$ cat src/rtl/fc_mac_accum.sv
// FC1/FC2 neuron pre-activation: a multi-beat LANES-wide dot product seeded with a scaled bias.
// The result is a saturated 23-bit signed sum that feeds the FC quantizer.
module fc_mac_accum #(
    parameter int LANES      = 4,
    parameter int BIAS_SHIFT = 6
) (
    input  logic                 clk,
    input  logic                 srstn,
    input  logic                 start,
    input  logic [7:0]           beats,
    input  logic [7:0]           bias,
    input  logic                 fc_state_in,
    input  logic                 in_valid,
    input  logic [8*LANES-1:0]   act_data,
    input  logic [8*LANES-1:0]   wgt_data,
    output logic                 busy,
    output logic                 out_valid,
    output logic [22:0]          out_data,
    output logic                 fc_state_out
);

    localparam int SUM_W = 16 + $clog2(LANES);
    localparam logic signed [23:0] SAT_MAX = 24'sd4194303;
    localparam logic signed [23:0] SAT_MIN = -24'sd4194304;

    typedef enum logic [1:0] {IDLE, ACCUM, DRAIN, DONE} state_t;

    state_t                    state_q;
    logic [7:0]                beats_q;
    logic [7:0]                count_q;
    logic                      fc_state_q;
    logic                      busy_q;
    logic                      out_valid_q;
    logic signed [22:0]        out_data_q;
    logic signed [22:0]        acc_q;

    // Pipeline: input register, products, adder tree; each stage carries a valid flag.
    logic [8*LANES-1:0]        act_q;
    logic [8*LANES-1:0]        wgt_q;
    logic                      vld0_q;
    logic signed [15:0]        prod_q [LANES];
    logic                      prodVld_q;
    logic signed [SUM_W-1:0]   sum_q;
    logic                      sumVld_q;

    logic signed [15:0]        prod_d [LANES];
    logic signed [SUM_W-1:0]   sum_d;
    logic signed [23:0]        accWide;
    logic signed [22:0]        acc_d;
    logic signed [22:0]        biasSeed;
    logic                      beatAccept;

    assign beatAccept = (state_q == ACCUM) && in_valid;
    assign biasSeed   = 23'($signed(bias)) <<< BIAS_SHIFT;

    always_comb begin
        for (int i = 0; i < LANES; i++) begin
            prod_d[i] = 16'($signed(act_q[8*i +: 8])) * 16'($signed(wgt_q[8*i +: 8]));
        end
    end

    always_comb begin
        sum_d = '0;
        for (int i = 0; i < LANES; i++) begin
            sum_d = sum_d + SUM_W'(prod_q[i]);
        end
    end

    // The 24-bit intermediate cannot overflow, so a simple range clamp is exact.
    always_comb begin
        accWide = 24'(acc_q) + 24'(sum_q);
        if (accWide > SAT_MAX) begin
            acc_d = SAT_MAX[22:0];
        end else if (accWide < SAT_MIN) begin
            acc_d = SAT_MIN[22:0];
        end else begin
            acc_d = accWide[22:0];
        end
    end

    always_ff @(posedge clk) begin
        if (!srstn) begin
            state_q     <= IDLE;
            beats_q     <= '0;
            count_q     <= '0;
            fc_state_q  <= 1'b0;
            busy_q      <= 1'b0;
            out_valid_q <= 1'b0;
            out_data_q  <= '0;
            acc_q       <= '0;
            act_q       <= '0;
            wgt_q       <= '0;
            vld0_q      <= 1'b0;
            prodVld_q   <= 1'b0;
            sum_q       <= '0;
            sumVld_q    <= 1'b0;
            for (int i = 0; i < LANES; i++) begin
                prod_q[i] <= '0;
            end
        end else begin
            vld0_q <= beatAccept;
            if (beatAccept) begin
                act_q <= act_data;
                wgt_q <= wgt_data;
            end
            prodVld_q <= vld0_q;
            for (int i = 0; i < LANES; i++) begin
                prod_q[i] <= prod_d[i];
            end
            sumVld_q <= prodVld_q;
            sum_q    <= sum_d;
            if (sumVld_q) begin
                acc_q <= acc_d;
            end
            out_valid_q <= 1'b0;

            case (state_q)
                IDLE: begin
                    if (start) begin
                        beats_q    <= (beats == 8'd0) ? 8'd1 : beats;
                        fc_state_q <= fc_state_in;
                        count_q    <= '0;
                        acc_q      <= biasSeed;
                        busy_q     <= 1'b1;
                        state_q    <= ACCUM;
                    end
                end
                ACCUM: begin
                    if (in_valid) begin
                        count_q <= count_q + 8'd1;
                        if (count_q == beats_q - 8'd1) begin
                            state_q <= DRAIN;
                        end
                    end
                end
                DRAIN: begin
                    // Empty pipeline means the final beat has already landed in acc_q.
                    if (!vld0_q && !prodVld_q && !sumVld_q) begin
                        out_valid_q <= 1'b1;
                        out_data_q  <= acc_q;
                        busy_q      <= 1'b0;
                        state_q     <= DONE;
                    end
                end
                DONE: begin
                    state_q <= IDLE;
                end
                default: begin
                    state_q <= IDLE;
                end
            endcase
        end
    end

    assign busy         = busy_q;
    assign out_valid    = out_valid_q;
    assign out_data     = out_data_q;
    assign fc_state_out = fc_state_q;

endmodule

$ cat config.mk
export PLATFORM = asap7
export DESIGN_NAME = fc_mac_accum
export DESIGN_NICKNAME = d
export VERILOG_FILES = /design/src/rtl/fc_mac_accum.sv
export SDC_FILE = /design/constraint.sdc
export NUM_CORES = 1
export LEC_CHECK = 0
export BUFFER_PORTS_ARGS = -buffer_cell BUFx2_ASAP7_75t_R
export CORE_MARGIN = 1
export CORE_UTILIZATION = 40
export CORNER = WC
export DETAILED_ROUTE_END_ITERATION = 7
export GPL_TIMING_DRIVEN = 0
export PLACE_DENSITY_LB_ADDON = 0.05
export SLEW_MARGIN = 0
export SYNTH_ARGS = -nofsm -noshare
export SYNTH_HDL_FRONTEND = slang
export SYNTH_SLANG_ARGS = --single-unit
$ cat constraint.sdc
# times in ps, capacitances in fF
create_clock -name clk -period 1030 [get_ports clk]
set_clock_uncertainty 10 [all_clocks]
set_input_delay 206 -clock clk [delete_from_list [all_inputs] [get_ports clk]]
set_output_delay 206 -clock clk [all_outputs]
set_load 3 [all_outputs]
$ cat asap7_excerpts/config.mk
# From asap7/config.mk (excerpt)
# A value set with ?= is a default, which the design's own settings replace.
export DONT_USE_CELLS          = *x1p*_ASAP7* *xp*_ASAP7*
export DONT_USE_CELLS          += SDF* ICG*
export MIN_ROUTING_LAYER       ?= M2
export MIN_CLK_ROUTING_LAYER   ?= M4
export MAX_ROUTING_LAYER       ?= M7
$ cat asap7_excerpts/tech.lef
# From asap7/lef/asap7_tech_1x_201209.lef (excerpt)
LAYER M2
  TYPE ROUTING ;
  DIRECTION HORIZONTAL ;
  WIDTH 0.018 ;
  PITCH 0.045 0.036 ;
END M2
LAYER M3
  TYPE ROUTING ;
  DIRECTION VERTICAL ;
  PITCH 0.036 ;
  WIDTH 0.018 ;
END M3
LAYER M4
  TYPE ROUTING ;
  DIRECTION HORIZONTAL ;
  PITCH 0.048 ;
  WIDTH 0.024 ;
END M4
LAYER M5
  TYPE ROUTING ;
  DIRECTION VERTICAL ;
  PITCH 0.048 ;
  WIDTH 0.024 ;
END M5
LAYER M6
  TYPE ROUTING ;
  DIRECTION HORIZONTAL ;
  PITCH 0.064 ;
  WIDTH 0.032 ;
END M6
LAYER M7
  TYPE ROUTING ;
  DIRECTION VERTICAL ;
  PITCH 0.064 ;
  WIDTH 0.032 ;
  TYPE ROUTING ;
  DIRECTION VERTICAL ;
END M7
# From asap7/lef/asap7sc7p5t_28_R_1x_220121a.lef (excerpt)
SITE asap7sc7p5t
  CLASS CORE ;
  SIZE 0.054 BY 0.270 ;
END asap7sc7p5t
$ cat asap7_excerpts/setRC.tcl
# From asap7/setRC.tcl (excerpt)
# Resistance in kohm and capacitance in fF, per um of wire. Final timing uses extracted values instead.
set_layer_rc -layer M2 -resistance 4.62311E-02 -capacitance 1.84542E-01
set_layer_rc -layer M3 -resistance 3.63251E-02 -capacitance 1.53955E-01
set_layer_rc -layer M4 -resistance 2.03083E-02 -capacitance 1.89434E-01
set_layer_rc -layer M5 -resistance 1.93005E-02 -capacitance 1.71593E-01
set_layer_rc -layer M6 -resistance 1.18619E-02 -capacitance 1.76146E-01
set_layer_rc -layer M7 -resistance 1.25311E-02 -capacitance 1.47030E-01
set_wire_rc -signal -resistance 3.23151E-02 -capacitance 1.73323E-01
set_wire_rc -clock -resistance 5.13971E-02 -capacitance 1.44549E-01
$ cat asap7_excerpts/cells.lib
/* Excerpt of the cell library that the flow read, with its values unchanged. It holds, for a
   selection of cell families, the type with the most instances after synthesis. It also covers part
   of the worst setup path after layout. Some of that path's arcs have their delay table, with only
   the index points near the path's slews and loads. Of an arc's conditions, only those that set its
   delay on the path are kept. All files have the units and conditions of the first. Everything else
   is left out. */
/* asap7/lib/NLDM/asap7sc7p5t_INVBUF_RVT_SS_nldm_220122.lib.gz */
library (asap7sc7p5t_INVBUF_RVT_SS_nldm_211120) {
  delay_model : table_lookup;
  capacitive_load_unit (1,ff);
  leakage_power_unit : "1pW";
  time_unit : "1ps";
  voltage_unit : "1V";
  nom_temperature : 100;
  nom_voltage : 0.63;
  operating_conditions (PVT_0P63V_100C) {
    process : 1;
    temperature : 100;
    voltage : 0.63;
  }
  lu_table_template (delay_template_7x7_x1) {
    variable_1 : input_net_transition;
    variable_2 : total_output_net_capacitance;
  }
  cell (BUFx2_ASAP7_75t_R) {
    area : 0.0729;
    leakage_power () {
      value : 1885.9;
    }
    pin (Y) {
      direction : output;
      function : "A";
      max_capacitance : 92.16;
    }
    pin (A) {
      direction : input;
      capacitance : 0.5065;
    }
  }
  cell (BUFx3_ASAP7_75t_R) {
    area : 0.08748;
    pin (Y) {
      direction : output;
      function : "A";
      max_capacitance : 92.16;
      timing () {
        related_pin : "A";
        timing_sense : positive_unate;
        timing_type : combinational;
        cell_rise (delay_template_7x7_x1) {
          index_1 ("40, 80, 160");
          index_2 ("1.44, 2.88, 5.76");
          values ( \
            "33.8486, 37.6256, 44.2903", \
            "43.5504, 47.4832, 54.324", \
            "57.0291, 61.3566, 68.4197" \
          );
        }
      }
    }
    pin (A) {
      direction : input;
      capacitance : 0.587707;
    }
  }
  cell (INVx1_ASAP7_75t_R) {
    area : 0.04374;
    leakage_power () {
      value : 707.158;
    }
    pin (Y) {
      direction : output;
      function : "!A";
      max_capacitance : 46.08;
    }
    pin (A) {
      direction : input;
      capacitance : 0.578766;
    }
  }
  cell (INVx2_ASAP7_75t_R) {
    area : 0.05832;
    pin (Y) {
      direction : output;
      function : "!A";
      max_capacitance : 92.16;
      timing () {
        related_pin : "A";
        timing_sense : negative_unate;
        timing_type : combinational;
        cell_rise (delay_template_7x7_x1) {
          index_1 ("20, 40");
          index_2 ("1.44, 2.88");
          values ( \
            "14.43, 19.3887", \
            "19.1038, 26.0429" \
          );
        }
      }
    }
    pin (A) {
      direction : input;
      capacitance : 1.10936;
    }
  }
}
/* asap7/lib/NLDM/asap7sc7p5t_SIMPLE_RVT_SS_nldm_211120.lib.gz */
library (asap7sc7p5t_SIMPLE_RVT_SS_nldm_211120) {
  lu_table_template (delay_template_7x7_x1) {
    variable_1 : input_net_transition;
    variable_2 : total_output_net_capacitance;
  }
  cell (AND5x1_ASAP7_75t_R) {
    area : 0.11664;
    pin (Y) {
      direction : output;
      function : "(A * B * C * D * E)";
      max_capacitance : 368.64;
      timing () {
        related_pin : "C";
        timing_sense : positive_unate;
        timing_type : combinational;
        cell_fall (delay_template_7x7_x1) {
          index_1 ("5, 10, 20");
          index_2 ("5.76, 11.52");
          values ( \
            "56.0464, 84.1375", \
            "57.7179, 85.7891", \
            "61.2766, 89.366" \
          );
        }
      }
    }
    pin (A) {
      direction : input;
      capacitance : 0.481024;
    }
    pin (B) {
      direction : input;
      capacitance : 0.433086;
    }
    pin (C) {
      direction : input;
      capacitance : 0.431762;
    }
    pin (D) {
      direction : input;
      capacitance : 0.431474;
    }
    pin (E) {
      direction : input;
      capacitance : 0.469494;
    }
  }
  cell (FAx1_ASAP7_75t_R) {
    area : 0.20412;
    pin (CON) {
      direction : output;
      function : "(!A * !B) + (!A * !CI) + (!B * !CI)";
      max_capacitance : 46.08;
    }
    pin (SN) {
      direction : output;
      function : "(A * B * !CI) + (A * !B * CI) + (!A * B * CI) + (!A * !B * !CI)";
      max_capacitance : 46.08;
      timing () {
        related_pin : "CON";
        timing_sense : negative_unate;
        timing_type : combinational_rise;
        when : "(!A * !B * CI)";
        cell_rise (delay_template_7x7_x1) {
          index_1 ("20, 40");
          index_2 ("0.72, 1.44, 2.88");
          values ( \
            "21.6445, 28.663, 42.5902", \
            "27.8997, 35.5538, 49.4286" \
          );
        }
      }
    }
    pin (A) {
      direction : input;
      capacitance : 1.68142;
    }
    pin (B) {
      direction : input;
      capacitance : 1.83977;
    }
    pin (CI) {
      direction : input;
      capacitance : 1.3961;
    }
  }
  cell (NOR2x1_ASAP7_75t_R) {
    area : 0.08748;
    leakage_power () {
      value : 1352.53;
    }
    pin (Y) {
      direction : output;
      function : "(!A * !B)";
      max_capacitance : 46.08;
    }
    pin (A) {
      direction : input;
      capacitance : 0.940205;
    }
    pin (B) {
      direction : input;
      capacitance : 0.955654;
    }
  }
  cell (OR4x1_ASAP7_75t_R) {
    area : 0.10206;
    pin (Y) {
      direction : output;
      function : "(A) + (B) + (C) + (D)";
      max_capacitance : 46.08;
      timing () {
        related_pin : "A";
        timing_sense : positive_unate;
        timing_type : combinational;
        cell_fall (delay_template_7x7_x1) {
          index_1 ("20, 40, 80");
          index_2 ("0.72, 1.44, 2.88");
          values ( \
            "52.3696, 58.6737, 68.78", \
            "57.2389, 63.5329, 73.6193", \
            "67.2633, 73.7112, 83.9587" \
          );
        }
      }
    }
    pin (A) {
      direction : input;
      capacitance : 0.553988;
    }
    pin (B) {
      direction : input;
      capacitance : 0.50988;
    }
    pin (C) {
      direction : input;
      capacitance : 0.505853;
    }
    pin (D) {
      direction : input;
      capacitance : 0.524946;
    }
  }
}
== After elaboration in Yosys (flattened, before gate mapping) ==
Memories as Yosys holds them, arrays and structs flattened.
Cells that the tools add are included.
W data, S select, Z words.

* Multipliers: 4
* Div/mod/pow operators: 0
* $add $sub $neg: 6
* Bitwise gates (word level): 4
* Shifts and indexed selects: 0
* Multiplexer cells: 24
* Reduce and logical (&&, ||, !) cells: 16
* Equal/unequal tests: 8
* Magnitude comparators: 2

{| class="wikitable"
|+ Operators by type and width
! operator !! count
|-
| $mux W23 || 5
|-
| $mul A8 B8 Y16 || 4
|-
| $mux W16 || 4
|-
| $add A23 B18 Y24 || 1
|-
| $gt A24 B23 Y1 const B || 1
|-
| $lt A24 B23 Y1 const B || 1
|-
| $mux W8 || 3
|-
| $add A17 B16 Y18 || 1
|-
| $add A18 B16 Y18 || 1
|-
| $add A16 B16 Y17 || 1
|-
| $pmux W8 S2 || 1
|-
| $add A8 B1 Y8 const B || 1
|-
| $eq A8 B8 Y1 || 1
|-
| $logic_not A8 Y1 || 1
|-
| $mux W2 || 4
|-
| $pmux W2 S4 || 1
|-
| $sub A8 B1 Y8 const B || 1
|-
| $ne A2 B2 Y1 const B || 3
|-
| $reduce_and A2 Y1 || 3
|-
| $reduce_and A3 Y1 || 2
|-
| $mux W1 || 5
|-
| $eq A2 B2 Y1 const B || 2
|-
| $or A1 B1 Y1 || 4
|-
| $reduce_and A4 Y1 || 1
|-
| other kinds (7) || 12
|}

* Bits of input ports: 85
* Memory bits (writable): 64
* Register bits after elaboration: 152
* Memories kept: 1
* Bits in latches: 0
* Output and inout bits: 26
* Bits in read-only memories: 0
* Word-level logic and storage cells: 79

{| class="wikitable"
|+ Memories
! name !! depth !! width !! read ports !! clocked after memory_dff !! wr ports !! line !! source
|-
| prod_q || 4 || 16 || 4 || 0 || 4 || 41 || <nowiki>logic signed [15:0] prod_q [LANES];</nowiki>
|}

== Longest topological paths before layout ==
* Depth after elaboration: 7
* Gate-level depth with buffers: 21
* Depth with buffers taken out: 19

== Least setup slack after synthesis ==
No wires, ideal clock.

* Path type: flip-flop to flip-flop
* Start: register wgt_q[9]
* End: memory prod_q[1][15]
* Setup slack: -45.8 ps
* Setup time: 8.5 ps
* Data arrival time: 1057.3 ps
* Path buffers: 2
* Cell stages (with the launch flop): 21
* Data required time: 1011.5 ps
* Clock period less this slack: 1075.8 ps
* Path through: DFFHQNx1 > BUFx2 > OR3x1 > NOR2x1 > FAx1 > XNOR2x2 > XOR2x2 > AND3x1 > FAx1 > INVx1 > FAx1 > MAJx2 > MAJx2 > MAJx2 > MAJx2 > MAJx2 > MAJx2 > MAJx2 > OR2x2 > OA211x2 > BUFx2

{| class="wikitable"
|+ RTL lines
! item !! line !! source
|-
| start: declaration || 39 || <nowiki>logic [8*LANES-1:0] wgt_q;</nowiki>
|-
| start signal: assignment || 104 || <nowiki>wgt_q <= wgt_data;</nowiki>
|-
| end: declaration || 41 ||
|}

== The excerpt's cells in the synthesized netlist ==
{| class="wikitable"
|+ Instances and area
! cell type !! count !! area (um^2)
|-
| INVx1 || 408 || 17.846
|-
| NOR2x1 || 240 || 20.995
|-
| BUFx2 || 229 || 16.694
|-
| FAx1 || 211 || 43.069
|-
| OR4x1 || 18 || 1.837
|-
| BUFx3 || 10 || 0.875
|-
| AND5x1 || 2 || 0.233
|-
| types not in the excerpt (37) || 1364 || 196.932
|-
| all cells || 2482 || 298.482
|}

== Slew, load and delay along the final worst setup path ==
With extracted wires. A load is pins plus wire; the timer also models wire resistance, so a delay can differ from the table's value at that load.

* Path type: flip-flop to flip-flop
* Launch clock arrival: 121.2 ps

{| class="wikitable"
|+ Arc by arc
! cell type !! pins !! edge in and out !! wire delay to the input (ps) !! input transition (ps) !! fanout !! output load (fF) !! arc delay (ps)
|-
| DFFHQNx1 || CLK to QN || rise to fall || 0.0 || 21.2 || 2 || 2.78 || 95.1
|-
| BUFx6f || A to Y || fall to fall || 0.4 || 54.4 || 5 || 4.95 || 41.6
|-
| BUFx2 || A to Y || fall to fall || 0.7 || 17.6 || 3 || 2.79 || 36.3
|-
| OR4x1 || A to Y || fall to fall || 0.4 || 21.8 || 1 || 1.17 || 56.7
|-
| INVx2 || A to Y || fall to rise || 0.1 || 27.0 || 1 || 1.94 || 18.0
|-
| FAx1 || B to CON || rise to fall || 0.1 || 21.2 || 1 || 0.84 || 28.7
|-
| FAx1 || CON to SN || fall to rise || 0.0 || 37.4 || 1 || 0.63 || 26.1
|-
| BUFx3 || A to Y || rise to rise || 0.0 || 54.3 || 2 || 1.84 || 38.3
|-
| XNOR2x2 || A to Y || rise to fall || 0.1 || 16.8 || 2 || 2.26 || 58.0
|-
| XOR2x2 || B to Y || fall to rise || 0.2 || 23.3 || 3 || 2.43 || 58.4
|-
| AND3x1 || C to Y || rise to rise || 0.1 || 28.0 || 1 || 1.74 || 46.9
|-
| FAx1 || A to CON || rise to fall || 0.1 || 34.5 || 2 || 1.34 || 34.8
|-
| INVx1 || A to Y || fall to rise || 0.1 || 46.3 || 1 || 1.72 || 30.3
|-
| FAx1 || A to CON || rise to fall || 0.1 || 36.7 || 2 || 1.49 || 36.8
|-
| MAJx2 || C to Y || fall to fall || 0.1 || 48.3 || 1 || 1.03 || 51.2
|-
| MAJx2 || C to Y || fall to fall || 0.1 || 18.3 || 2 || 1.81 || 46.4
|-
| MAJx2 || B to Y || fall to fall || 0.1 || 22.5 || 1 || 0.97 || 46.4
|-
| MAJx2 || C to Y || fall to fall || 0.1 || 20.4 || 2 || 1.92 || 47.4
|-
| MAJx2 || C to Y || fall to fall || 0.3 || 25.8 || 1 || 1.07 || 45.7
|-
| MAJx2 || C to Y || fall to fall || 0.1 || 20.0 || 2 || 1.78 || 46.8
|-
| MAJx2 || C to Y || fall to fall || 0.2 || 23.9 || 1 || 0.71 || 43.9
|-
| MAJx2 || A to Y || fall to fall || 0.1 || 16.9 || 1 || 0.46 || 38.7
|-
| AND5x1 || C to Y || fall to fall || 0.0 || 14.1 || 1 || 0.69 || 34.4
|}

* Data arrival time: 1131.8 ps
* Data required time: 1138.3 ps
* Setup slack: 6.6 ps

==> impl_results.md <==
- Final GP Congestion: 0.569
- Number of failing hold endpoints at the final stage: 0
- Max-Cap Viols: 0
- Synth Net Count: 2778
- Final global-route overflow total: 0
- Worst IR drop on VDD: 0.00216 V
- Hold Crit Depth: 1
- Synth Area per Inst: 0.120 sq um
- Classification of the worst-slack hold path: reg -> reg
- Starting density of the core: 40.5%
- Hold buffer count at cts: 0
- Global-route wire length before repair: 9960 um
- Syn Inst Count: 2482
- Root Buffer Master: BUFx8
- Peak Freq: 977 MHz
- Ys Warns: 1
- Highest routing layer actually used: M5
- Primary flip-flop cell chosen by synthesis mapping: DFFHQNx1
- Worst R2R Start: wgt_q[2]$_SDFFE_PN0P_
- Number of non-filler instances in the completed layout: 3041
- Deepest level of the CTS H-tree: 1
- Number of endpoints failing setup at the final stage: 0
- Final max-slew violation count: 0
- Total GRT Usage: 8.97%
- M2 wire length: 2620 um
- CTS tree: done
- Cell types with the largest area share after synthesis: DFFHQNx1, FAx1, XNOR2x2
- Worst path required time: 1138 ps
- Die boundary height: 29.3 um
- Flops & latches, synth: 216
- Worst Setup SP: wgt_q[2]$_SDFFE_PN0P_
- Source-to-sink clock delay at the later pin of the worst-skew pair: 123 ps
- Nets@finish: 3076
- HPWL after DPL: 5080 um
- Leakage dissipation: 4660 nW
- Final critical-path share of the clock period: 99.4%
- Top cell type's share of synthesized area: 21.1%
- Wire length on M4: 321 um
- Startpoint of the tightest hold check path: prodVld_q$_SDFF_PN0_
- Overall die area: 859 sq um
- Final min period: 1023 ps
- First-pass iteration count of the detailed router: 4
- Drt wl/cell: 2.11 um
- Summed instance area of the synthesized netlist: 298 sq um
- Floorplan core area: 736 sq um
- Worst-path clk slew: 22 ps
- Number of nets with antenna violations after detailed routing: 0
- Detailed-route via count: 20000
- Number of violations reported at the end of detailed-routing iteration 0: 361
- Total DRC errors in the routed layout: 0
- Pin count of the biggest net entering global routing: 21
- Commonest cells post-synth: INVx1, NOR2x1, BUFx2, DFFHQNx1, FAx1
- Kind of launch point of the worst setup path: register
- Cell with the most instances after synthesis: INVx1
- Unrepaired setup endpoints after global routing: yes
- Share of final-layout standard cells stronger than drive strength 1: 47.8%
- Port buffer count: 110
- Via density per instance: 6.57
- Result of the run: finished, final reports clean
- Crit path kind: reg -> reg
- Element type at the critical path end: register
- Final Routed Wirelength: 6420 um
- Logic depth of the worst register-to-register path: 21
- Routed M3 length: 3350 um
- Proportion of register bits with asynchronous set or reset after synthesis: 0%
- Count of different cell masters after synthesis: 44
- # rows: 100
- Sequential fraction of the synthesis area: 21.1%
- Dpl cells: 2843
- TritonCTS sink count: 216
- Number of inserted diodes: 0
- Top-Level Pins: 111
- Vias in the first global route: 18800
- Die width: 29.3 um
- Critical path data arrival time: 1132 ps
- Cell type contributing the most total cell area after synthesis: DFFHQNx1
- Tightest Pin Transition: 283 ps
- Largest driver fanout on the critical path: 5
- Final cell utilization of the core: 46.1%
- Layout Area Growth over Synthesis: 13.7%
- Cell area power density: 2030 nW/um^2
- Number of buffers created by CTS: 17
- Max-Slew Margin vs Limit: 11.6%
- Max Root-Sink Buffers: 3
per-layer routing:
layer	global-route usage, %	vias up
M6	0	0
M2	21.3	11500
M5	1.10	0
M3	19.6	655
M7	0	-
M1	-	7761
M4	1.24	86
cell families (layout without fill, tap and decap cells):
| kind of cell | Yosys count | count (layout) | share of synthesized area (%) |
|---|---|---|---|
| flops | 216 | 216 | 21.1 |
| buf+inv | 650 | 958 | 12.1 |
| simple gates | 720 | 720 | 21.5 |
| fa+ha+maj | 299 | 299 | 18.3 |
| xor+xnor | 264 | 264 | 14.2 |
| compound gates | 333 | 333 | 12.9 |
critical path, cell delays in order, from the launching register on:
cell,delay (ps)
DFFHQNx1,95
BUFx6f,42
BUFx2,36
OR4x1,57
INVx2,18
FAx1,55
BUFx3,38
XNOR2x2,58
XOR2x2,58
AND3x1,47
FAx1,35
INVx1,30
FAx1,37
MAJx2,51
MAJx2,46
MAJx2,46
MAJx2,47
MAJx2,46
MAJx2,47
MAJx2,44
MAJx2,39
AND5x1,34
report_power, final:
part	switching (W)	internal, W	total (W)
clock network	0.0000806	0.000121	0.000202
logic	0.000122	0.000131	0.000256
registers	0.0000117	0.000219	0.000231
layout by cell type (no fill, tap or decap), types with 34 or more instances in the layout:
cell type,netlist,routed
BUFx6f,2,43
MAJx2,88,88
BUFx2,229,411
XOR2x2,105,105
OR3x1,41,41
OA211x2,134,134
XNOR2x2,157,157
AND2x2,123,122
NOR2x1,240,233
NAND2x1,145,144
INVx1,408,403
OR2x2,98,98
FAx1,211,211
AND3x1,34,34
BUFx3,10,53
OA21x2,39,39
DFFHQNx1,216,216
AO21x1,71,71
flip-flops by register name (all words and copies together) (netlist names):
register / flops
prod_q: 64
act_q: 32
wgt_q: 32
acc_q: 23
out_data: 23
sum_q: 18
beats_q: 8
count_q: 8
state_q: 2
busy: 1
fc_state_out: 1
out_valid: 1
prodVld_q: 1
sumVld_q: 1
vld0_q: 1
per-stage QoR:
| stage | setup TNS (ps) | worst slack (ps) | hold slack, ps | power [W] | area [sq um] |
|---|---|---|---|---|---|
| 2_1_floorplan | -12.6 | -12.6 | 73.0 | 0.000446 | 299 |
| 3_3_place_gp | -564 | -94.7 | 77.0 | 0.000476 | 314 |
| 3_5_place_dp | -610 | -101 | 77.7 | 0.000477 | 314 |
| 4_1_cts | -18.0 | -9.07 | 78.1 | 0.000687 | 331 |
| 5_1_grt | -110 | -25.6 | 82.9 | 0.000714 | 339 |
| 6_report | 0 | 6.55 | 77.7 | 0.000690 | 339 |
what timing repair did:
action / 4_1_cts / 5_1_grt
setup endpoints to repair: 11 / 9
pin swaps: 46 / 59
setup buffers: 93 / 76
gates resized for setup: 64 / 86
gates cloned: 0 / 1
cell type report:
class                      count  area, sq um
sequential                   216         63.0
clock buffer                  24         7.25
inverter                     408         17.9
fill                        4012          397
multi-input combinational   1616          200
clock inverter                 5         1.01
buffer                       241         21.2
timing repair buffer         280         21.7
tap                          251         7.32
final timing paths:
check | slack (ps) | end
setup / recovery | 7 | prod_q[0][15]$_SDFF_PN0_
hold reg to reg | 78 | sumVld_q$_SDFF_PN0_
hold / removal | 78 | sumVld_q$_SDFF_PN0_
setup reg to reg | 7 | prod_q[0][15]$_SDFF_PN0_
(Power assumes the default switching activity.)
